<file path="config.mk">
export PLATFORM = ihp-sg13g2
export DESIGN_NAME = mux_stream_rr
export DESIGN_NICKNAME = d
export VERILOG_FILES = /design/src/rtl/mux_pkg.sv /design/src/rtl/mux_rr_pick.sv /design/src/rtl/mux_stream_rr.sv
export SDC_FILE = /design/constraint.sdc
export NUM_CORES = 1
export LEC_CHECK = 0
export ABC_AREA = 1
export BUFFER_PORTS_ARGS = -buffer_cell sg13g2_buf_2
export CAP_MARGIN = 25
export CORE_MARGIN = 25
export CORE_UTILIZATION = 40
export CTS_BUF_LIST = sg13g2_buf_4 sg13g2_buf_8
export DETAILED_ROUTE_END_ITERATION = 7
export PLACE_DENSITY = 0.68
export SLEW_MARGIN = 0
export SYNTH_ARGS = -nofsm -noshare
export SYNTH_HDL_FRONTEND = slang
export SYNTH_HIERARCHICAL = 1
export SYNTH_SLANG_ARGS = --single-unit
</file>
<file path="constraint.sdc">
create_clock -name clk -period 3.3 [get_ports clk]
set_clock_uncertainty 0.15 [all_clocks]
set_input_delay 0.66 -clock clk [delete_from_list [all_inputs] [get_ports clk]]
set_output_delay 0.66 -clock clk [all_outputs]
set_load 0.05 [all_outputs]
</file>
<file path="src/rtl/mux_pkg.sv">
// mux_pkg: shared mode and output-stage state types for mux_stream_rr
package mux_pkg;
  typedef enum logic {MUX_FIXED = 1'b0, MUX_RR = 1'b1} mux_mode_e;
  typedef enum logic {ST_EMPTY = 1'b0, ST_FULL = 1'b1} mux_state_e;
endpackage

</file>
<file path="src/rtl/mux_rr_pick.sv">
// mux_rr_pick: first valid channel at or after ptr, wrapping, via rotate then priority encode
module mux_rr_pick #(
  parameter int N = 3,
  parameter int SELW = 2
) (
  input  logic [N-1:0]    valid,
  input  logic [SELW-1:0] ptr,
  output logic            found,
  output logic [SELW-1:0] idx
);
  logic [N-1:0] rot;
  logic [SELW-1:0] off;
  int sum;
  assign rot = N'({valid, valid} >> ptr);
  always_comb begin
    found = |rot;
    off = '0;
    for (int k = N - 1; k >= 0; k--) off = rot[k] ? SELW'(k) : off;
    sum = int'(ptr) + int'(off);
    idx = sum >= N ? SELW'(sum - N) : SELW'(sum);
  end
endmodule

</file>
<file path="src/rtl/mux_stream_rr.sv">
// mux_stream_rr: N-channel stream mux, fixed or round-robin select, registered output stage
// Define MUX_STATS_EN to add saturating per-channel grant counters on grant_cnt.
module mux_stream_rr
  import mux_pkg::*;
#(
  parameter int W = 8,
  parameter int N = 3,
  parameter int CNT_W = 16,
  localparam int SELW = $clog2(N) > 1 ? $clog2(N) : 1
) (
  input  logic              clk,
  input  logic              rst_n,
  input  logic              mode,
  input  logic [SELW-1:0]   sel,
  input  logic [N*W-1:0]    in_data,
  input  logic [N-1:0]      in_valid,
  output logic [N-1:0]      in_ready,
  output logic [W-1:0]      out_data,
  output logic              out_valid,
  input  logic              out_ready,
  output logic [SELW-1:0]   grant,
  output logic              err_sel
`ifdef MUX_STATS_EN
  ,
  output logic [N*CNT_W-1:0] grant_cnt
`endif
);
  mux_mode_e mode_e;
  mux_state_e state_q, state_d;
  logic [W-1:0] data_q, data_d;
  logic [SELW-1:0] grant_q, grant_d, ptr_q, ptr_d, pick_idx, cand;
  logic err_q, err_d, pick_found, sel_ok, cand_ok, load_en, xfer;
  assign mode_e = mux_mode_e'(mode);
  mux_rr_pick #(.N(N), .SELW(SELW)) u_pick (
    .valid(in_valid),
    .ptr(ptr_q),
    .found(pick_found),
    .idx(pick_idx)
  );
  always_comb begin
    sel_ok = int'(sel) < N;
    cand = mode_e == MUX_RR ? pick_idx : sel;
    cand_ok = mode_e == MUX_RR ? pick_found : sel_ok;
    load_en = state_q == ST_EMPTY || out_ready;
    xfer = load_en && cand_ok && in_valid[cand];
    in_ready = xfer ? N'(1) << cand : '0;
    state_d = xfer ? ST_FULL : out_ready ? ST_EMPTY : state_q;
    data_d = xfer ? in_data[cand*W +: W] : data_q;
    grant_d = xfer ? cand : grant_q;
    ptr_d = xfer && mode_e == MUX_RR ? (int'(cand) == N - 1 ? '0 : cand + 1'b1) : ptr_q;
    err_d = mode_e == MUX_FIXED && !sel_ok;
  end
  always_ff @(posedge clk or negedge rst_n) begin
    if (!rst_n) begin
      state_q <= ST_EMPTY;
      data_q <= '0;
      grant_q <= '0;
      ptr_q <= '0;
      err_q <= 1'b0;
    end else begin
      state_q <= state_d;
      data_q <= data_d;
      grant_q <= grant_d;
      ptr_q <= ptr_d;
      err_q <= err_d;
    end
  end
  assign out_valid = state_q == ST_FULL;
  assign out_data = data_q;
  assign grant = grant_q;
  assign err_sel = err_q;
`ifdef MUX_STATS_EN
  logic [N*CNT_W-1:0] cnt_q, cnt_d;
  always_comb begin
    cnt_d = cnt_q;
    if (xfer && !(&cnt_q[cand*CNT_W +: CNT_W])) cnt_d[cand*CNT_W +: CNT_W] = cnt_q[cand*CNT_W +: CNT_W] + 1'b1;
  end
  always_ff @(posedge clk or negedge rst_n) begin
    if (!rst_n) cnt_q <= '0;
    else cnt_q <= cnt_d;
  end
  assign grant_cnt = cnt_q;
`endif
endmodule
</file>
==> flow_metrics.env, run 1 <==
export IMPL_fin_setup_tns_ns=0
export IMPL_syn2layout_area_growth_pct=27.50
export IMPL_power_leakage_nw=131.3
export IMPL_ys_flop_type="dfrbpq_1"
export IMPL_maxCapViolations=0
export IMPL_final_area_mm2=0.002246
export IMPL_dp_hpwl_mm=3.901
export IMPL_hold_class="reg -> reg"
export IMPL_synth_seq_cells=14
export IMPL_grt_max_degree=9
export IMPL_synth_simple_area_share_pct=44.59
export IMPL_cts_max_level=1
export IMPL_placed_cell_area_mm2=0.002203
export IMPL_num_fill_cells=275
export IMPL_postCtsResizedCells=0
export IMPL_dr_pass1_iters=4
export IMPL_syn_nets=177
export IMPL_clk_pin_slew_ns=0.05
export IMPL_p_per_area_mw_per_mm2=390.8
export IMPL_pre_cts_ws_ns=0.3926
export IMPL_hold_path_depth=2
export IMPL_start_util_pct=41.69
export IMPL_finalMaxSlewViolations=0
export IMPL_timing_slew_headroom_pct=91.81
export IMPL_grt_pass1_vias=1109
export IMPL_worst_hold_slack_ns=0.1443
export IMPL_cts_tree="done"
export IMPL_hold_violations=0
export IMPL_synth_top_area_share_pct=38.93
export IMPL_synth_seq_area_share_pct=38.93
export IMPL_antenna_found_initial=0
export IMPL_metal4_length_um=49
export IMPL_utilization_pct=53.16
export IMPL_synthesis_area_mm2=0.001762
export IMPL_critPathTopFamily="simple AND/OR/NAND/NOR gates"
export IMPL_insertedDiodeCount=0
export IMPL_wl_mm=4.478
export IMPL_mostFrequentLayoutCells="60 x nand2_1, 47 x buf_2, 14 x dfrbpq_1"
export IMPL_dr_first_iter_drc_count=49
export IMPL_row_count=17
export IMPL_crit_type="in -> out"
export IMPL_metal3WireLength_mm=1.979
export IMPL_vdd_drop_max_mv=15.06
export IMPL_drive_above_1_share_pct=33.33
export IMPL_cts_buffer_depth=2
export IMPL_finalCritPeriodShare_pct=88.31
export IMPL_cts_setup_buffers=0
export IMPL_ff2ff_path_depth=18
export IMPL_cts_sinks=14
export IMPL_final_cell_count_no_fill=198
export IMPL_yosysTopAreaCell="dfrbpq_1"
export IMPL_grt_pass1_wl_mm=6.991
export IMPL_ys_warn_count=4
export IMPL_vias=1041
export IMPL_wl_metal2_mm=2.448
export IMPL_cts_hold_buf=0
export IMPL_critPathMostFrequentCell="nand2_1"
export IMPL_fmax_mhz=343.2
export IMPL_drc=0
export IMPL_required_ns=2.49
export IMPL_worstPathCellList="buf_2 > inv_1 > nand2_1 > nand2_2 > nand2_2 > nand2_1 > nand3_1 > nand2_1 > nand2_1 > nand2_1 > nand2_1 > nand2_1 > nand2_2 > nor2_1 > nand2_1 > nand3_1 > nand2_2 > nor2_1 > buf_2"
export IMPL_rsz0062_at_grt="no"
export IMPL_fin_ws_ns=0.3859
export IMPL_grt_overflow=0
export IMPL_cp_num_buf_inv=3
export IMPL_wl_per_cell_um=22.62
export IMPL_outcome="finished clean"
export IMPL_end_kind="output pin"
export IMPL_start_kind="input pin"
export IMPL_final_nets=233
export IMPL_tap_cells=0
export IMPL_dieArea_mm2=0.01354
export IMPL_clk_latency_ns=0.17
export IMPL_die_h_um=116.4
export IMPL_synth_compound_area_share_pct=9.269
export IMPL_grt_usage_pct=4.546
export IMPL_critPathSlowestCell="buf_2"
export IMPL_die_w_um=116.4
export IMPL_setup_viol=0
export IMPL_synth_mux_area_share_pct=0
export IMPL_placed_cells=195
export IMPL_io_pins=48
export IMPL_synthCells=144
export IMPL_synth_xor_area_share_pct=0.8239
export IMPL_ant_nets=0
export IMPL_vias_per_cell=5.258
export IMPL_p_total_uw=877.8
export IMPL_final_common_cell="nand2_1"
export IMPL_yosysUniqueCellTypes=18
export IMPL_arrival_ns=2.10
export IMPL_port_buffers=47
export IMPL_tightest_slew_ns=0.2053
export IMPL_max_stage_delay_ns=0.16
export IMPL_core_mm2=0.004226
export IMPL_gp_congestion=0.5319
export IMPL_root_buffer="buf_4"
export IMPL_path_depth=19
export IMPL_synthTopCellsByArea="dfrbpq_1 39%, nand2_1 25%, nand2_2 6.8%, o21ai_1 5.1%, a21oi_1 4.1%"
export IMPL_drv_fanout=0
export IMPL_cts_made_buffers=3
export IMPL_syn_area_per_cell_um2=12.23
export IMPL_min_period_ns=2.914
export IMPL_synth_comb_area_leader="simple AND/OR/NAND/NOR gates"
export IMPL_path_max_fanout=5
[layer usage]
metal	part of all wire [%]	global-route usage, %
Metal5	0	0
Metal4	1.1	0
Metal3	44	7.202
Metal2	55	11.46
[worst min-delay path, cell delays in order, from the launching register on]
cell and delay, ns:
dfrbpq_1 0.18, nand2_1 0.04, o21ai_1 0.04
[where the power goes]
part | internal [mW] | total, mW | switching [mW]
combinational | 0.144 | 0.459 | 0.315
sequential | 0.325 | 0.350 | 0.0257
clock | 0.0336 | 0.0686 | 0.0349
[path summary, 6_finish.rpt]
check,from,endpoint,slack [ns]
worst min register to register,out_data[4],out_data[4],0.14
min in group asynchronous,rst_n,out_data[2],0.58
worst min-delay path,out_data[4],out_data[4],0.14
worst max register to register,ptr_q[0],out_data[5],1.17
max in group asynchronous,rst_n,out_valid,2.14
worst max-delay path,in_valid[1],in_ready[2],0.39
[cell families (layout without fill, tap and decap cells)]
| kind of cell | after synthesis | in the layout |
|---|---|---|
| xor gates and xnor gates | 1 | 1 |
| buffers and inverters | 15 | 69 |
| DFF | 14 | 14 |
| and+or+nand+nor | 96 | 96 |
| AOI/OAI and AO/OA | 18 | 18 |
[synth_stat cells (2+ instances only)]
cell and count:
nand2b_1 2, nor2b_1 2, o21ai_1 10, nand2_1 60, dfrbpq_1 14, nor2_2 2
nor2_1 7, buf_4 2, nand4_1 3, nand3_1 7, a21oi_1 8, inv_4 2
nand2_2 11, inv_1 10
[sequential cells by signal (all words and copies together), names as in the netlist]
| name | cells |
|---|---|
| ptr_q | 2 |
| grant | 2 |
| out_data | 8 |
| err_sel | 1 |
| out_valid | 1 |
[final cells by class]
class / instances / area, µm² / area share (%)
timing repair buffer: 54 / 477.2 / 21.24
multi-input combinational: 115 / 963.4 / 42.89
clock buffer: 3 / 43.55 / 1.939
sequential: 14 / 685.8 / 30.53
inverter: 12 / 76.20 / 3.393
(Power assumes the default switching activity.)
==> inputs of run 2 (changes only) <==
- ABC_CLOCK_PERIOD_IN_PS: default -> 3300
- CAP_MARGIN: 25 -> default
- PLACE_DENSITY: 0.68 -> 0.78
==> flow_metrics.env, run 2 (synthesis results as in run 1) <==
export IMPL_outcome="finished clean"
export IMPL_row_count=17
export IMPL_vias_per_cell=5.409
export IMPL_ant_nets=0
export IMPL_die_w_um=116.4
export IMPL_drive_above_1_share_pct=33.33
export IMPL_comb_power_share_pct=52.5
export IMPL_dp_hpwl_mm=4.039
export IMPL_utilization_pct=53.16
export IMPL_port_buffers=47
export IMPL_largest_reg_flops=8
export IMPL_mostFrequentLayoutCells="60 x nand2_1, 47 x buf_2, 14 x dfrbpq_1"
export IMPL_antenna_found_initial=0
export IMPL_fmax_mhz=334.6
export IMPL_start_util_pct=41.69
export IMPL_grt_pass1_vias=1079
export IMPL_required_ns=2.49
export IMPL_min_period_ns=2.989
export IMPL_vias=1071
export IMPL_grt_overflow=0
export IMPL_path_max_fanout=6
export IMPL_power_leakage_nw=130.5
export IMPL_end_kind="output pin"
export IMPL_tightest_slew_ns=0.2227
export IMPL_hold_class="reg -> reg"
export IMPL_power_frac_clock_pct=7.6
export IMPL_drc=0
export IMPL_placed_cells=195
export IMPL_switching_share_pct=42.75
export IMPL_maxCapViolations=0
export IMPL_gp_congestion=0.5299
export IMPL_dieArea_mm2=0.01354
export IMPL_final_common_cell="nand2_1"
export IMPL_finalCritPeriodShare_pct=90.57
export IMPL_io_pins=48
export IMPL_cts_hold_buf=0
export IMPL_insertedDiodeCount=0
export IMPL_hold_violations=0
export IMPL_die_h_um=116.4
export IMPL_final_cell_count_no_fill=198
export IMPL_clk_latency_ns=0.17
export IMPL_start_kind="input pin"
export IMPL_rsz0062_at_grt="no"
export IMPL_cts_made_buffers=3
export IMPL_grt_max_degree=9
export IMPL_dr_first_iter_drc_count=71
export IMPL_finalMaxSlewViolations=0
export IMPL_multi_input_area_um2=963.4
export IMPL_fin_setup_tns_ns=0
export IMPL_cts_buffer_depth=2
export IMPL_wl_per_cell_um=23.15
export IMPL_core_mm2=0.004226
export IMPL_wl_mm=4.584
export IMPL_grt_usage_pct=4.634
export IMPL_worst_hold_slack_ns=0.1464
export IMPL_cts_max_level=1
export IMPL_syn2layout_area_growth_pct=27.50
export IMPL_dr_pass1_iters=4
export IMPL_setup_viol=0
export IMPL_tap_cells=0
export IMPL_p_int_uw=501.9
export IMPL_cts_sinks=14
export IMPL_drv_fanout=0
export IMPL_vdd_drop_max_mv=2.046
export IMPL_power_frac_seq_pct=40.0
export IMPL_p_per_area_mw_per_mm2=390.4
export IMPL_num_fill_cells=276
export IMPL_switchingPower_uw=374.9
export IMPL_cts_setup_buffers=0
export IMPL_crit_type="in -> out"
export IMPL_cts_tree="done"
export IMPL_timing_slew_headroom_pct=91.12
export IMPL_postCtsResizedCells=0
export IMPL_clk_pin_slew_ns=0.05
export IMPL_final_nets=233
export IMPL_seqCellArea_um2=685.8
export IMPL_grt_pass1_wl_mm=7.056
export IMPL_arrival_ns=2.18
export IMPL_root_buffer="buf_4"
==> run 2: cell counts in the layout (fill, tap and decap cells not counted) <==
Identical to the previous run, type by type.
==> run 2: layer usage <==
| layer | routed length (µm) | GRT usage (%) |
|---|---|---|
| Metal2 | 2442 | 12.10 |
| Metal4 | 144 | 0 |
| Metal5 | 0 | 0 |
| Metal3 | 1998 | 7.020 |
==> run 2: final timing paths <==
check	from	to	slack (ns)	depth (start not counted)
setup reg to reg	ptr_q[0]	out_data[2]	1.28	17
setup / recovery	in_valid[1]	in_ready[1]	0.31	19
min in group asynchronous	rst_n	grant[0]	0.57	1
hold / removal	out_data[1]	out_data[1]	0.15	2
max in group asynchronous	rst_n	out_data[0]	2.14	2
hold reg to reg	out_data[1]	out_data[1]	0.15	2
==> run 2: final cells by class <==
class	instances	share of cell area, %
Sequential cell	14	30.53
Timing Repair Buffer	54	21.24
Inverter	12	3.393
Clock buffer	3	1.939
Multi-Input combinational cell	115	42.89
==> run 2: worst max-delay path, stage by stage <==
cell	delay, ns
buf_2	0.07
inv_1	0.04
nand2_1	0.07
nand2_2	0.07
nand2_2	0.06
nand2_1	0.05
nand3_1	0.12
nand2_1	0.07
nand2_1	0.05
nand2_1	0.04
nand2_1	0.06
nand2_1	0.06
nand2_2	0.07
nor2_1	0.14
nand2_1	0.08
nand3_1	0.10
nand2_2	0.11
nor2_1	0.09
buf_2	0.17
==> run 2: per-stage QoR <==
stage | total power [mW] | setup WS [ns] | cell area [µm²]
5_1_grt | 0.9379 | 0.03254 | 2246
6_report | 0.8768 | 0.3110 | 2246
3_3_place_gp | 0.7957 | 0.4793 | 2203
2_1_floorplan | 0.6855 | 0.4776 | 1762
3_5_place_dp | 0.8147 | 0.3057 | 2203
4_1_cts | 0.8802 | 0.3008 | 2246
==> run 2: power by group through the flow <==
stage	Combinational (mW)	Sequential [mW]	Clock, mW
after floorplan	0.245	0.441	0
after global placement	0.443	0.353	0
after detailed placement	0.460	0.354	0
after CTS	0.461	0.351	0.0678
after global routing	0.507	0.358	0.0726
final	0.460	0.350	0.0666
==> inputs of run 3 (changes only) <==
- SYNTH_HIERARCHICAL: 1 -> default
==> flow_metrics.env, run 3 <==
export IMPL_ys_flop_type="dfrbpq_1"
export IMPL_port_buffers=47
export IMPL_final_area_mm2=0.002299
export IMPL_wl_metal2_mm=2.158
export IMPL_seqCellArea_um2=685.8
export IMPL_synthesis_area_mm2=0.001807
export IMPL_cts_max_level=1
export IMPL_start_kind="input pin"
export IMPL_yosysUniqueCellTypes=15
export IMPL_row_count=17
export IMPL_fmax_mhz=349.5
export IMPL_p_per_area_mw_per_mm2=379.1
export IMPL_wl_per_cell_um=20.93
export IMPL_power_frac_clock_pct=7.4
export IMPL_antenna_found_initial=0
export IMPL_cts_buffer_depth=2
export IMPL_core_mm2=0.004287
export IMPL_cts_setup_buffers=0
export IMPL_syn_area_per_cell_um2=11.97
export IMPL_final_common_cell="nand2_1"
export IMPL_min_period_ns=2.861
export IMPL_final_nets=241
export IMPL_tightest_slew_ns=0.2908
export IMPL_vias_per_cell=5.369
export IMPL_metal3WireLength_mm=2.094
export IMPL_finalMaxSlewViolations=0
export IMPL_clk_pin_slew_ns=0.05
export IMPL_grt_metal3_usage_pct=7.407
export IMPL_fin_setup_tns_ns=0
export IMPL_grt_use_metal4_pct=0
export IMPL_arrival_ns=2.05
export IMPL_setup_viol=0
export IMPL_io_pins=48
export IMPL_grt_pass1_wl_mm=6.580
export IMPL_dr_first_iter_drc_count=44
export IMPL_regToRegSetupSlack_ns=1.17
export IMPL_grt_usage_pct=4.346
export IMPL_r2r_start="ptr_q[0]"
export IMPL_wl_mm=4.312
export IMPL_synthCells=151
export IMPL_synth_top_area_share_pct=37.95
export IMPL_grt_pass1_vias=1088
export IMPL_synth_most_common_cell="nand2_1"
export IMPL_power_leakage_nw=129.6
export IMPL_r2r_end="out_data[1]"
export IMPL_yosysTopAreaCell="dfrbpq_1"
export IMPL_hold_class="reg -> reg"
export IMPL_clk_latency_ns=0.17
export IMPL_final_cell_count_no_fill=206
export IMPL_placed_cell_area_mm2=0.002255
export IMPL_yosys_top_cells_count="56 x nand2_1, 15 x inv_1, 14 x dfrbpq_1"
export IMPL_multi_input_area_um2=992.5
export IMPL_metal4_length_um=60
export IMPL_end_kind="output pin"
export IMPL_outcome="finished clean"
export IMPL_required_ns=2.49
export IMPL_synth_seq_cells=14
export IMPL_dieArea_mm2=0.01374
export IMPL_switchingPower_uw=375.2
export IMPL_cts_sinks=14
export IMPL_placed_cells=203
export IMPL_die_w_um=117.2
export IMPL_p_int_uw=496.2
export IMPL_timing_slew_headroom_pct=88.40
export IMPL_tap_cells=0
export IMPL_power_frac_seq_pct=41.0
export IMPL_start_util_pct=42.15
export IMPL_ff2ff_path_depth=18
export IMPL_path_max_fanout=6
export IMPL_drv_fanout=0
export IMPL_syn2layout_area_growth_pct=27.21
export IMPL_switching_share_pct=43.05
export IMPL_drc=0
export IMPL_maxCapViolations=0
export IMPL_top_usage_layer="Metal2"
export IMPL_drive_above_1_share_pct=32.04
export IMPL_mostFrequentLayoutCells="56 x nand2_1, 47 x buf_2, 15 x inv_1"
export IMPL_root_buffer="buf_4"
export IMPL_insertedDiodeCount=0
export IMPL_use_metal2_pct=10.29
export IMPL_synthTopCellsByArea="dfrbpq_1 38%, nand2_1 22%, nand2_2 7.8%, o21ai_1 6.0%, a21oi_1 5.5%"
export IMPL_cp_endpoint="in_ready[0]"
export IMPL_crit_start="in_valid[2]"
export IMPL_comb_power_share_pct=51.6
export IMPL_grt_overflow=0
export IMPL_cts_tree="done"
export IMPL_largest_reg_flops=8
export IMPL_syn_nets=184
export IMPL_crit_type="in -> out"
export IMPL_grt_max_degree=9
export IMPL_vias=1106
export IMPL_ant_nets=0
export IMPL_synth_seq_area_share_pct=37.95
export IMPL_dr_pass1_iters=4
export IMPL_ys_warn_count=1
export IMPL_gp_congestion=0.5341
export IMPL_rsz0062_at_grt="no"
export IMPL_dp_hpwl_mm=3.787
export IMPL_finalCritPeriodShare_pct=86.70
export IMPL_postCtsResizedCells=0
export IMPL_hold_violations=0
export IMPL_num_fill_cells=291
export IMPL_cts_made_buffers=3
export IMPL_cts_hold_buf=0
export IMPL_die_h_um=117.2
export IMPL_vdd_drop_max_mv=5.002
[run 3: changes by cell type after synthesis, sizes merged, moves of 2 or more]
cell | previous run | this run
nand2b | 2 | 0
inv | 12 | 17
nand3 | 7 | 11
nand2 | 71 | 69
a21oi | 8 | 11
nor2b | 2 | 0
o21ai | 10 | 12
[run 3: cells by family after synthesis]
family	Yosys count	synth area share [%]
flip-flops	14	37.95
buffers and inverters	19	7.129
AO/OA/AOI/OAI	24	12.35
AND/OR/NAND/NOR	94	42.57
[run 3: critical path, stage by stage]
cell     delay, ns
buf_2         0.08
nand2_2       0.06
nand2_2       0.06
nand2_1       0.06
nand2_2       0.05
nand2_1       0.05
nand2_1       0.06
nand2_1       0.10
inv_1         0.05
a21oi_1       0.08
a21oi_1       0.13
nand3_1       0.13
nand3_1       0.12
nand2_2       0.11
nor2_1        0.08
buf_2         0.16
[run 3: layout make-up]
cell class / instances / share of cell area (%)
Multi-Input combinational cell: 118 / 43.17
Sequential cell: 14 / 29.83
Timing Repair Buffer: 54 / 20.76
Inverter: 17 / 4.341
Clock buffer: 3 / 1.894
[run 3: power groups by stage]
stage                     combinational, mW  sequential (mW)  clock, mW
after CTS                             0.452            0.358     0.0656
final                                 0.450            0.357     0.0642
after detailed placement              0.451            0.361          0
after global placement                0.448            0.361          0
after global routing                  0.499            0.363     0.0718
after floorplan                       0.242            0.445          0
[run 3: worst min path at each step]
stage / from / to / slack [ns] / depth (start not counted)
finish: out_data[6] / out_data[6] / 0.14 / 2
floorplan: ptr_q[1] / ptr_q[1] / 0.20 / 2
CTS: out_data[6] / out_data[6] / 0.14 / 2
detailed placement: out_data[6] / out_data[6] / 0.13 / 2
global placement: out_data[6] / out_data[6] / 0.13 / 2
global route: out_data[4] / out_data[4] / 0.16 / 2
[run 3: layer usage]
metal / part of all wire [%] / vias up
Metal3: 49 / 16
Metal2: 50 / 482
Metal4: 1.4 / 0
Metal5: 0 / -
Metal1: - / 608
[run 3: through the flow]
step	hold slack (ns)	worst slack, ns	util (%)	total power [mW]
global route	0.1586	0.2374	53.62	0.9336
global placement	0.1271	0.4242	52.60	0.8087
floorplan	0.1954	0.4094	-	0.6868
finish	0.1406	0.4390	53.62	0.8716
detailed placement	0.1303	0.4643	52.60	0.8121
CTS	0.1443	0.4636	53.62	0.8754
